==> config.mk <==
export PLATFORM = ihp-sg13g2
export DESIGN_NAME = bus_arbiter
export DESIGN_NICKNAME = d
export VERILOG_FILES = /design/src/rtl/ucontroller_pkg.sv /design/src/rtl/bus_arbiter.sv
export SDC_FILE = /design/constraint.sdc
export NUM_CORES = 1
export LEC_CHECK = 0
export BUFFER_PORTS_ARGS = -buffer_cell sg13g2_buf_4
export CAP_MARGIN = 20
export CELL_PAD_IN_SITES_DETAIL_PLACEMENT = 1
export CELL_PAD_IN_SITES_GLOBAL_PLACEMENT = 2
export CORE_MARGIN = 20
export CORE_UTILIZATION = 23
export DETAILED_ROUTE_END_ITERATION = 7
export GPL_TIMING_DRIVEN = 0
export PLACE_DENSITY = 0.81
export SYNTH_ARGS = -nofsm -noshare
export SYNTH_HDL_FRONTEND = slang
export SYNTH_SLANG_ARGS = --single-unit
==> constraint.sdc <==
create_clock -name Clk -period 1.1 [get_ports Clk]
set_input_delay 0.22 -clock Clk [delete_from_list [all_inputs] [get_ports Clk]]
set_output_delay 0.22 -clock Clk [all_outputs]
set_load 0.1 [all_outputs]
==> src/rtl/ucontroller_pkg.sv <==
// Shared definitions for the microcontroller bus fabric: arbiter state
// encoding and default arbitration timing parameters.
package ucontroller_pkg;

    localparam int unsigned MAX_TENURE_DEFAULT     = 64;
    localparam int unsigned MIN_CPU_CYCLES_DEFAULT = 4;

    typedef enum logic [1:0] {
        CPU_OWN  = 2'd0,
        HOLD_REQ = 2'd1,
        DMA_OWN  = 2'd2,
        RELEASE  = 2'd3
    } bus_arb_state_t;

    function automatic int unsigned max_u(input int unsigned a, input int unsigned b);
        return (a > b) ? a : b;
    endfunction

endpackage

==> src/rtl/bus_arbiter.sv <==
// CPU/DMA RAM bus arbiter: hands the RAM port to the DMA engine after the CPU
// acknowledges a hold, bounds DMA tenure, and enforces a minimum CPU window
// between DMA tenures. One counter serves both as the CPU gap counter (in
// CPU_OWN) and the DMA tenure counter (in DMA_OWN).
module bus_arbiter
    import ucontroller_pkg::*;
#(
    parameter int unsigned MAX_TENURE     = MAX_TENURE_DEFAULT,
    parameter int unsigned MIN_CPU_CYCLES = MIN_CPU_CYCLES_DEFAULT
) (
    input  logic       Clk,
    input  logic       Rst_n,
    input  logic       Bus_req,
    output logic       Bus_grant,
    output logic       Cpu_hold,
    input  logic       Cpu_ack,
    output logic       Dma_timeout,
    input  logic [7:0] Cpu_address,
    input  logic [7:0] Dma_address,
    input  logic       Cpu_cs,
    input  logic       Dma_cs,
    input  logic       Cpu_we,
    input  logic       Dma_we,
    input  logic [7:0] Cpu_data_out,
    input  logic [7:0] Dma_data_out,
    output logic [7:0] Ram_address,
    output logic       Ram_cs,
    output logic       Ram_we,
    output logic [7:0] Ram_data_in
);

    localparam int unsigned CW = $clog2(max_u(MAX_TENURE, MIN_CPU_CYCLES) + 1);
    localparam logic [CW-1:0] MIN_C    = CW'(MIN_CPU_CYCLES);
    localparam logic [CW-1:0] TEN_LAST = CW'(MAX_TENURE - 1);

    bus_arb_state_t  state_q, state_d;
    logic [CW-1:0]   cnt_q, cnt_d;
    logic            timeout_q, timeout_d;

    // Next-state, shared counter and timeout pulse computation.
    // The counter is cleared on every state change, so it reads as
    // cpu_cycles in CPU_OWN and tenure_cnt in DMA_OWN.
    always_comb begin
        state_d   = state_q;
        cnt_d     = cnt_q;
        timeout_d = 1'b0;
        case (state_q)
            CPU_OWN: begin
                if (Bus_req && (cnt_q >= MIN_C)) begin
                    state_d = HOLD_REQ;
                    cnt_d   = '0;
                end else if (cnt_q < MIN_C) begin
                    cnt_d = cnt_q + 1'b1;
                end
            end
            HOLD_REQ: begin
                cnt_d = '0;
                if (!Bus_req) begin
                    state_d = CPU_OWN;
                end else if (Cpu_ack) begin
                    state_d = DMA_OWN;
                end
            end
            DMA_OWN: begin
                if (!Bus_req) begin
                    state_d = RELEASE;
                    cnt_d   = '0;
                end else if (cnt_q == TEN_LAST) begin
                    state_d   = RELEASE;
                    cnt_d     = '0;
                    timeout_d = 1'b1;
                end else begin
                    cnt_d = cnt_q + 1'b1;
                end
            end
            RELEASE: begin
                state_d = CPU_OWN;
                cnt_d   = '0;
            end
            default: begin
                state_d = CPU_OWN;
                cnt_d   = '0;
            end
        endcase
    end

    // State, counter and timeout registers; reset pre-satisfies the CPU gap.
    always_ff @(posedge Clk or negedge Rst_n) begin
        if (!Rst_n) begin
            state_q   <= CPU_OWN;
            cnt_q     <= MIN_C;
            timeout_q <= 1'b0;
        end else begin
            state_q   <= state_d;
            cnt_q     <= cnt_d;
            timeout_q <= timeout_d;
        end
    end

    assign Bus_grant   = (state_q == DMA_OWN);
    assign Cpu_hold    = (state_q == HOLD_REQ) || (state_q == DMA_OWN);
    assign Dma_timeout = timeout_q;

    // RAM port mux: CPU until the DMA owns the bus, idle during RELEASE.
    always_comb begin
        Ram_address = '0;
        Ram_cs      = 1'b0;
        Ram_we      = 1'b0;
        Ram_data_in = '0;
        case (state_q)
            CPU_OWN, HOLD_REQ: begin
                Ram_address = Cpu_address;
                Ram_cs      = Cpu_cs;
                Ram_we      = Cpu_we;
                Ram_data_in = Cpu_data_out;
            end
            DMA_OWN: begin
                Ram_address = Dma_address;
                Ram_cs      = Dma_cs;
                Ram_we      = Dma_we;
                Ram_data_in = Dma_data_out;
            end
            default: ;
        endcase
    end

endmodule
After elaboration in Yosys (flattened, before gate mapping)
Index checks and enable logic that the tools add are counted.
{"block": "op_classes", "add_sub_neg": 1, "n_reduce_logical": 6, "n_mux": 18, "magnitude_cmp": 2, "n_eq_ne": 8}
{"cell": "8-bit case mux with 2 select lines", "n": 2}
{"cell": "7-bit 2-to-1 mux", "n": 4}
{"cell": "7-bit case mux with 3 select lines", "n": 1}
{"cell": "2-bit 2-to-1 mux", "n": 5}
{"cell": "2-bit case mux with 4 select lines", "n": 1}
{"cell": "7-bit by 1-bit adder with 7-bit output (second input constant)", "n": 1}
{"cell": "7-bit by 6-bit == test with 1-bit output (second input constant)", "n": 1}
{"cell": "7-bit by 3-bit greater-or-equal comparator with 1-bit output (second input constant)", "n": 1}
{"cell": "7-bit by 3-bit less-than comparator with 1-bit output (second input constant)", "n": 1}
{"cell": "3-bit != test (second input constant)", "n": 2}
{"cell": "2-bit == test (second input constant)", "n": 2}
{"cell": "1-bit case mux with 2 select lines", "n": 2}
{"cell": "2-bit OR reduction", "n": 2}
{"cell": "1-bit 2-to-1 mux", "n": 3}
{"cell": "3-bit by 2-bit != test with 1-bit output (second input constant)", "n": 1}
{"cell": "3-bit AND reduction", "n": 1}
{"cell": "2-bit by 1-bit == test with 1-bit output (second input constant)", "n": 1}
{"cell": "2-bit zero test", "n": 1}
{"cell": "2-bit != test (second input constant)", "n": 1}
{"cell": "1-bit logical AND", "n": 1}
{"cell": "1-bit logical OR", "n": 1}
{"block": "totals", "elab_cells": 38, "reg_bits": 10, "out_inout_bits": 21}

Depth between registers and ports, before layout
Gate-level depths: netlist of the first run.
{"block": "logic_depth", "ltp_word": 4, "ltp_mapped": 6, "ltp_nobuf": 4}

Worst setup path after synthesis of the first run
OpenSTA, ideal clock, no wires.
{"block": "synth_path", "kind": "register to output", "startpoint": "reg state_q[1]", "endpoint": "out Ram_address[0]", "n_path_buf": 2, "arrival_ns": 1.068, "stages_incl_launch_ff": 7, "path_slack_ns": -0.188, "required_time_ns": 0.880, "cell_sequence": "dfrbpq_1 > buf_4 > nand2b_1 > inv_1 > buf_2 > a22oi_1 > inv_1"}
{"block": "synth_between", "word_cells_on_any_way": 5}
{"element": "start: declaration", "line_no": "bus_arbiter.sv:36", "source": "bus_arb_state_t state_q, state_d;"}
{"element": "start signal: assignment", "line_no": "bus_arbiter.sv:94", "source": "state_q <= state_d;"}
{"element": "2-bit == test"}
{"element": "named net Bus_grant", "line_no": "bus_arbiter.sv:14", "source": "output logic Bus_grant,"}
{"element": "8-bit case mux with 2 select lines", "line_no": "bus_arbiter.sv:110", "source": "case (state_q)"}
{"element": "end: declaration", "line_no": "bus_arbiter.sv:26", "source": "output logic [7:0] Ram_address,"}
The timed path passes the listed nets, and every way through them passes these cells.

Worst setup path after layout of the first run
{"block": "layout_path", "startpoint": "reg state_q[1]", "endpoint": "out Ram_data_in[7]"}
{"block": "layout_between", "elab_chain_len": 3, "word_cells_on_any_way": 5}
{"element": "2-bit by 1-bit == test with 1-bit output / 2-bit zero test (equally long branches)", "line_no": "bus_arbiter.sv:110"}
{"element": "2-bit OR reduction", "line_no": "bus_arbiter.sv:110"}
{"element": "8-bit case mux with 2 select lines (*)", "line_no": "bus_arbiter.sv:110"}
{"element": "end: declaration", "line_no": "bus_arbiter.sv:29", "source": "output logic [7:0] Ram_data_in"}
Mark *: on every way between the ends. The rest lies on a longest branch, timed or not.

==> flow_summary.ini, run 1 <==
[sta]
fanout_violations = 0
hold_viol = 0
finalCriticalPeriod_ns = 1.240
timing.final.ws_setup_ns = -0.1399
setup_viol = 19
finClkSkew_ns = 0.001293
final_worst_path_period_share_pct = 112.7
slew_violations = 0
timing.slew.headroom_pct = 90.51
max_freq_ghz = 0.8065
grt_setup_unrepaired = yes
max_slew.worst_pin.slew_ns = 0.2380

[run_status]
run_status = complete, but fails checks
violated_checks = setup timing

[detailed_routing]
drtPass1Iterations = 4
metal4_wirelength_um = 70
totalWireLength_um = 6018
detailedRoute.firstIterationViolations = 30
metal3RoutedLength_um = 2819
routed_via_density = 5.468
wl_metal2_um = 3127
wire_per_inst_um = 32.35
drc_violations_left = 0
postRouteAntennaNets = 0
overall_via_count_from_detail_route = 1017

[clocking]
clockBufferDepth = 2
clk-insertion-delay-late_ns = 0.17
cts.htree.levels = 1
inserted_clock_buffers = 3
clock_sinks = 10
tritoncts = built
holdBufCountCts = 0
root_buffer = sg13g2_buf_4
clk_pin_slew_ns = 0.04

[floorplanning]
coreArea_um2 = 5585
die_boundary_height_um = 118.0
design.portCount = 61
dieArea_um2 = 13930
tapCellCount = 0
placementRows = 19
die_width_um = 118.0
initial_standard_cell_utilization_of_the_core_pct = 25.08

[power]
power.share.sequential_pct = 19.0
combPwrFrac_pct = 75.5
internal_power_w = 0.001995
leakage_nw = 175.4
total_switching_power_w = 0.001486
clock_power_share_pct = 5.5
ir_drop_v = 0.006461
power.total_w = 0.003481
p_sw_share_pct = 42.68
pwr_density_cell_nw_per_um2 = 1089

[finish]
postLayoutCoreUtil_pct = 57.25
multi_input_comb_area_um2 = 720.3
final.fill_count = 364
num_antenna_cells = 0
finish.net_count = 227
post_route_cells_drive_above_1_share_pct = 54.84
ff_latch_area_um2 = 491.7
instances_no_fill = 186
area_growth_pct = 128.2

[setup_path]
timing.rr.end = cnt_q[0]
r2r.worst_path.cells = 6
path_cells = buf_8, nand2b_1, inv_2, buf_8, buf_2, a22oi_1, inv_2, buf_16
worstReg2RegStart = state_q[1]
worstSetupStartpointType = register
worst-setup-path-type = register to output port
crit_path_max_fanout = 5
timing.critical_path.arrival_ns = 1.02
reg2reg_slack_ns = 0.17
setup.worst_path.end_class = output port
slowest_stage = sg13g2_dfrbpq_1
critical-path-max-stage-delay_ns = 0.19
critical_path_required_ns = 0.88

[synth]
synth_top_cells_by_area = sg13g2_dfrbpq_1, sg13g2_a22oi_1, sg13g2_inv_1
synth_sequential_area_ratio_pct = 34.99
synth.lib_cells_used.distinct = 27
post_synth.cell_area_avg_um2 = 12.85
ys_top_cells_by_count = sg13g2_inv_1, sg13g2_a22oi_1, sg13g2_dfrbpq_1
post_synth_instance_area_um2 = 1401
synth.net_count = 149
yosys_warnings = 1
netlist.area_leader.share_pct = 34.99
synth.most_common_cell = sg13g2_inv_1
ys_seq_elements = 10
synth_cells = 109
netlist.top_cell.by_area = sg13g2_dfrbpq_1
synth-main-ff-cell = sg13g2_dfrbpq_1

[global_route]
grt_pass1_vias = 1076
grt_first_pass_wirelength_um = 8625
antenna_found_initial = 0
grt_max_degree = 9
global_route.overflow_total = 0
globalRouteTotalUtil_pct = 5.832

[placement]
place.gp.congestion = 0.6229
port_buffers = 60
dp_cells = 175
hpwlAfterDp_um = 4495
dp_slack_ns = -0.2733

[run]
cap_viol_max_count = 0

[worst_hold_path]
hold_class = input port to asynchronous set/reset pin
critical path: cells and delay by family, from the launching register on:
family | cells | cell delay, ns
simple gates | 1 | 0.06
compound gates | 1 | 0.13
flops | 1 | 0.19
buf+inv | 6 | 0.48
power groups by stage:
stage          combinational (W)  sequential [W]  clock (W)
2_1_floorplan            0.00126        0.000651          0
3_3_place_gp             0.00170        0.000669          0
5_1_grt                  0.00272        0.000673   0.000213
6_report                 0.00263        0.000662   0.000190
3_5_place_dp             0.00175        0.000669          0
4_1_cts                  0.00251        0.000663   0.000199
worst max path at each step:
stage	startpoint	endpoint	slack [ns]	cells after the start
final	state_q[1]	Ram_data_in[7]	-0.14	8
after global routing	state_q[1]	Ram_data_in[2]	-0.19	8
after CTS	state_q[1]	Ram_data_in[4]	-0.13	8
after detailed placement	state_q[1]	Ram_address[0]	-0.27	8
after global placement	state_q[1]	Ram_address[3]	-0.007	6
after floorplan	state_q[0]	Cpu_hold	-0.03	2
registers in the layout (all words and copies together), names as in the netlist:
register,flops
state_q,2
Dma_timeout,1
cnt_q,7
metal layers:
metal   vias to the layer above  global-route usage [%]  part of all wire (%)
Metal1                      532                       -                     -
Metal3                       12                   9.525                    47
Metal2                      473                   14.40                    52
Metal4                        0                       0                   1.2
Metal5                        -                       0                     0
cell usage in the layout (no fill, tap or decap), types with 2 or more instances in the layout:
cell type	n
sg13g2_a21o_1	2
sg13g2_buf_1	6
sg13g2_dfrbpq_1	9
sg13g2_nand2b_1	3
sg13g2_and2_1	2
sg13g2_a21oi_2	2
sg13g2_nand3_1	2
sg13g2_inv_1	5
sg13g2_buf_8	13
sg13g2_buf_4	43
sg13g2_o21ai_1	6
sg13g2_buf_16	18
sg13g2_buf_2	2
sg13g2_a21oi_1	8
sg13g2_nand2_1	8
sg13g2_nor2b_1	2
sg13g2_a22oi_1	19
sg13g2_inv_2	19
sg13g2_or3_1	2
sg13g2_xor2_1	2
sg13g2_nand3b_1	2
cell type report:
class / instances / area share, %
Timing Repair Buffer: 73 / 51.31
Multi-Input combinational cell: 69 / 22.53
Sequential cell: 10 / 15.38
Inverter: 25 / 5.505
Buffer: 5 / 3.689
Clock buffer: 4 / 1.589
timing repair:
action                     CTS  global route
setup buffers                4             3
resized for setup           56             7
pin swaps                   13             8
setup endpoints to repair   20            20
stage by stage:
step                setup TNS, ns  area (µm²)  hold WS [ns]
floorplan                -0.03027        1466        0.2726
global placement         -0.03366        2337        0.2906
detailed placement         -3.315        2380        0.3013
CTS                        -1.975        3103        0.2189
global route               -2.999        3197        0.2267
finish                     -1.691        3197        0.2272
cell families after synthesis:
| group | share of synthesized area [%] |
|---|---|
| flip-flops | 34.99 |
| AND/OR/NAND/NOR | 19.31 |
| buffers and inverters | 13.61 |
| AO/OA/AOI/OAI | 27.68 |
| XOR/XNOR | 3.110 |
| multiplexers | 1.296 |
Note: power is estimated with default switching activity, not from simulation.
==> inputs of run 2 (changes only) <==
--- a/config.mk
+++ b/config.mk
@@ -14,6 +14,7 @@
 export DETAILED_ROUTE_END_ITERATION = 7
 export GPL_TIMING_DRIVEN = 0
 export PLACE_DENSITY = 0.81
+export RECOVER_POWER = 100
 export SYNTH_ARGS = -nofsm -noshare
 export SYNTH_HDL_FRONTEND = slang
 export SYNTH_SLANG_ARGS = --single-unit
==> run 2 against run 1 <==
The flow still finishes with violations (setup timing). Global-route usage did not move. Cell count unchanged. Hold slack barely moved. Register-to-register slack about the same. First-iteration DRC count unchanged. Non-clock buffer count is the same. Maximum frequency about the same. Via count unchanged.
==> flow_summary.ini, run 2 (synthesized netlist as in run 1, its figures left out) <==
[setup_path]
crit_path_max_fanout = 5
setup.worst_path.end_class = output port
worstReg2RegStart = state_q[1]
timing.critical_path.arrival_ns = 1.02
worst-setup-path-type = register to output port
endpoint = Ram_data_in[7]
reg2reg_slack_ns = 0.17
r2r.worst_path.cells = 6
critical_path_required_ns = 0.88
startpoint = state_q[1]
worstSetupStartpointType = register
timing.rr.end = cnt_q[0]

[sta]
max_freq_ghz = 0.8065
final_worst_path_period_share_pct = 112.7
timing.final.ws_setup_ns = -0.1399
slew_violations = 0
timing.slew.headroom_pct = 90.51
fanout_violations = 0
setup_tns_ns = -1.691
holdWs_ns = 0.2272
max_slew.worst_pin.slew_ns = 0.2380
hold_viol = 0
finalCriticalPeriod_ns = 1.240
finClkSkew_ns = 0.001293
grt_setup_unrepaired = yes
setup_viol = 19

[power]
total_switching_power_w = 0.001486
internal_power_w = 0.001994
leakage_nw = 175.6
ir_drop_v = 0.006461
p_sw_share_pct = 42.70
clock_power_share_pct = 5.5
power.share.sequential_pct = 19.0
pwr_density_cell_nw_per_um2 = 1091
combPwrFrac_pct = 75.5

[detailed_routing]
wire_per_inst_um = 32.37
routed_via_density = 5.468
totalWireLength_um = 6021
drtPass1Iterations = 4
overall_via_count_from_detail_route = 1017
postRouteAntennaNets = 0
detailedRoute.firstIterationViolations = 30
metal3RoutedLength_um = 2822
metal4_wirelength_um = 70
drc_violations_left = 0
wl_metal2_um = 3127
maxUsedRoutingLayer = Metal4

[finish]
instances_no_fill = 186
leading_cell_type_in_the_layout_fill_and_taps_excluded = sg13g2_buf_4
area_growth_pct = 127.7
largest_register_ffs = 7
mostFrequentLayoutCells = sg13g2_buf_4, sg13g2_inv_2, sg13g2_a22oi_1
num_antenna_cells = 0
largest-register = cnt_q
finish.net_count = 227
post_route_cells_drive_above_1_share_pct = 54.30
postLayoutCoreUtil_pct = 57.12

[clocking]
clock_sinks = 10
clockBufferDepth = 2
root_buffer = sg13g2_buf_4
inserted_clock_buffers = 3
tritoncts = built
clk_pin_slew_ns = 0.04
cts.htree.levels = 1
clk-insertion-delay-late_ns = 0.17

[run]
cap_viol_max_count = 0

[placement]
hpwlAfterDp_um = 4495
place.gp.congestion = 0.6229
port_buffers = 60
dp_slack_ns = -0.2733
dp_cells = 175

[global_route]
grt_pass1_vias = 1076
global_route.overflow_total = 0
antenna_found_initial = 0
grt_max_degree = 9
globalRouteTotalUtil_pct = 5.832
grt_first_pass_wirelength_um = 8625

[run_status]
run_status = complete, but fails checks
violated_checks = setup timing

[floorplanning]
die_width_um = 118.0
design.portCount = 61
initial_standard_cell_utilization_of_the_core_pct = 25.08
tapCellCount = 0
placementRows = 19
dieArea_um2 = 13930
die_boundary_height_um = 118.0
coreArea_um2 = 5585

[worst_hold_path]
hold_class = input port to register
-- run 2: cell types whose count changed in the layout (fill, tap and decap cells not counted) --
cell          previous run  this run
sg13g2_buf_1             6         7
sg13g2_buf_4            43        42
-- run 2: what timing repair did --
action / 4_1_cts / 5_1_grt
pin swaps: 13 / 8
setup endpoints to repair: 20 / 20
gates cloned: 0 / 0
hold buffers: 0 / 0
gates resized for setup: 56 / 7
setup buffers: 4 / 3
endpoints found under the hold margin: 0 / 0
-- run 2: final cells by class --
cell class                      instances  area (µm²)
Sequential cell                        10       491.7
Fill cell                             364        2395
Clock buffer                            4       50.80
Multi-Input combinational cell         69       720.3
Buffer                                  5       117.9
Inverter                               25       176.0
Timing Repair Buffer                   73        1633
-- run 2: per-stage QoR --
stage                     cell area [µm²]  power (W)
final                                3190   0.003479
after global routing                 3190   0.003608
after CTS                            3103   0.003368
after detailed placement             2380   0.002418
after global placement               2337   0.002365
after floorplan                      1466   0.001907
-- run 2: worst min path at each step --
stage	cells after the start	from	endpoint	slack (ns)
4_1_cts	3	Cpu_ack	state_q[1]	0.22
3_5_place_dp	2	cnt_q[6]	cnt_q[6]	0.30
2_1_floorplan	2	cnt_q[6]	cnt_q[6]	0.27
5_1_grt	3	Cpu_ack	state_q[1]	0.23
3_3_place_gp	2	cnt_q[6]	cnt_q[6]	0.29
6_report	3	Cpu_ack	state_q[1]	0.23
-- run 2: worst max-delay path, stage by stage (launching register included) --
cell and delay [ns]:
sg13g2_dfrbpq_1 0.19, sg13g2_buf_8 0.08, sg13g2_nand2b_1 0.06, sg13g2_inv_2 0.05, sg13g2_buf_8 0.09, sg13g2_buf_2 0.08
sg13g2_a22oi_1 0.13, sg13g2_inv_2 0.08, sg13g2_buf_16 0.10
-- run 2: power groups by stage --
stage	Sequential [W]	Combinational [W]	Clock [W]
2_1_floorplan	0.000651	0.00126	0
3_3_place_gp	0.000669	0.00170	0
3_5_place_dp	0.000669	0.00175	0
6_report	0.000662	0.00263	0.000190
4_1_cts	0.000663	0.00251	0.000199
5_1_grt	0.000673	0.00272	0.000213
-- run 2: per-layer routing --
| layer | vias to the layer above | global-route usage (%) |
|---|---|---|
| Metal1 | 532 | - |
| Metal2 | 473 | 14.40 |
| Metal3 | 12 | 9.525 |
| Metal4 | 0 | 0 |
| Metal5 | - | 0 |
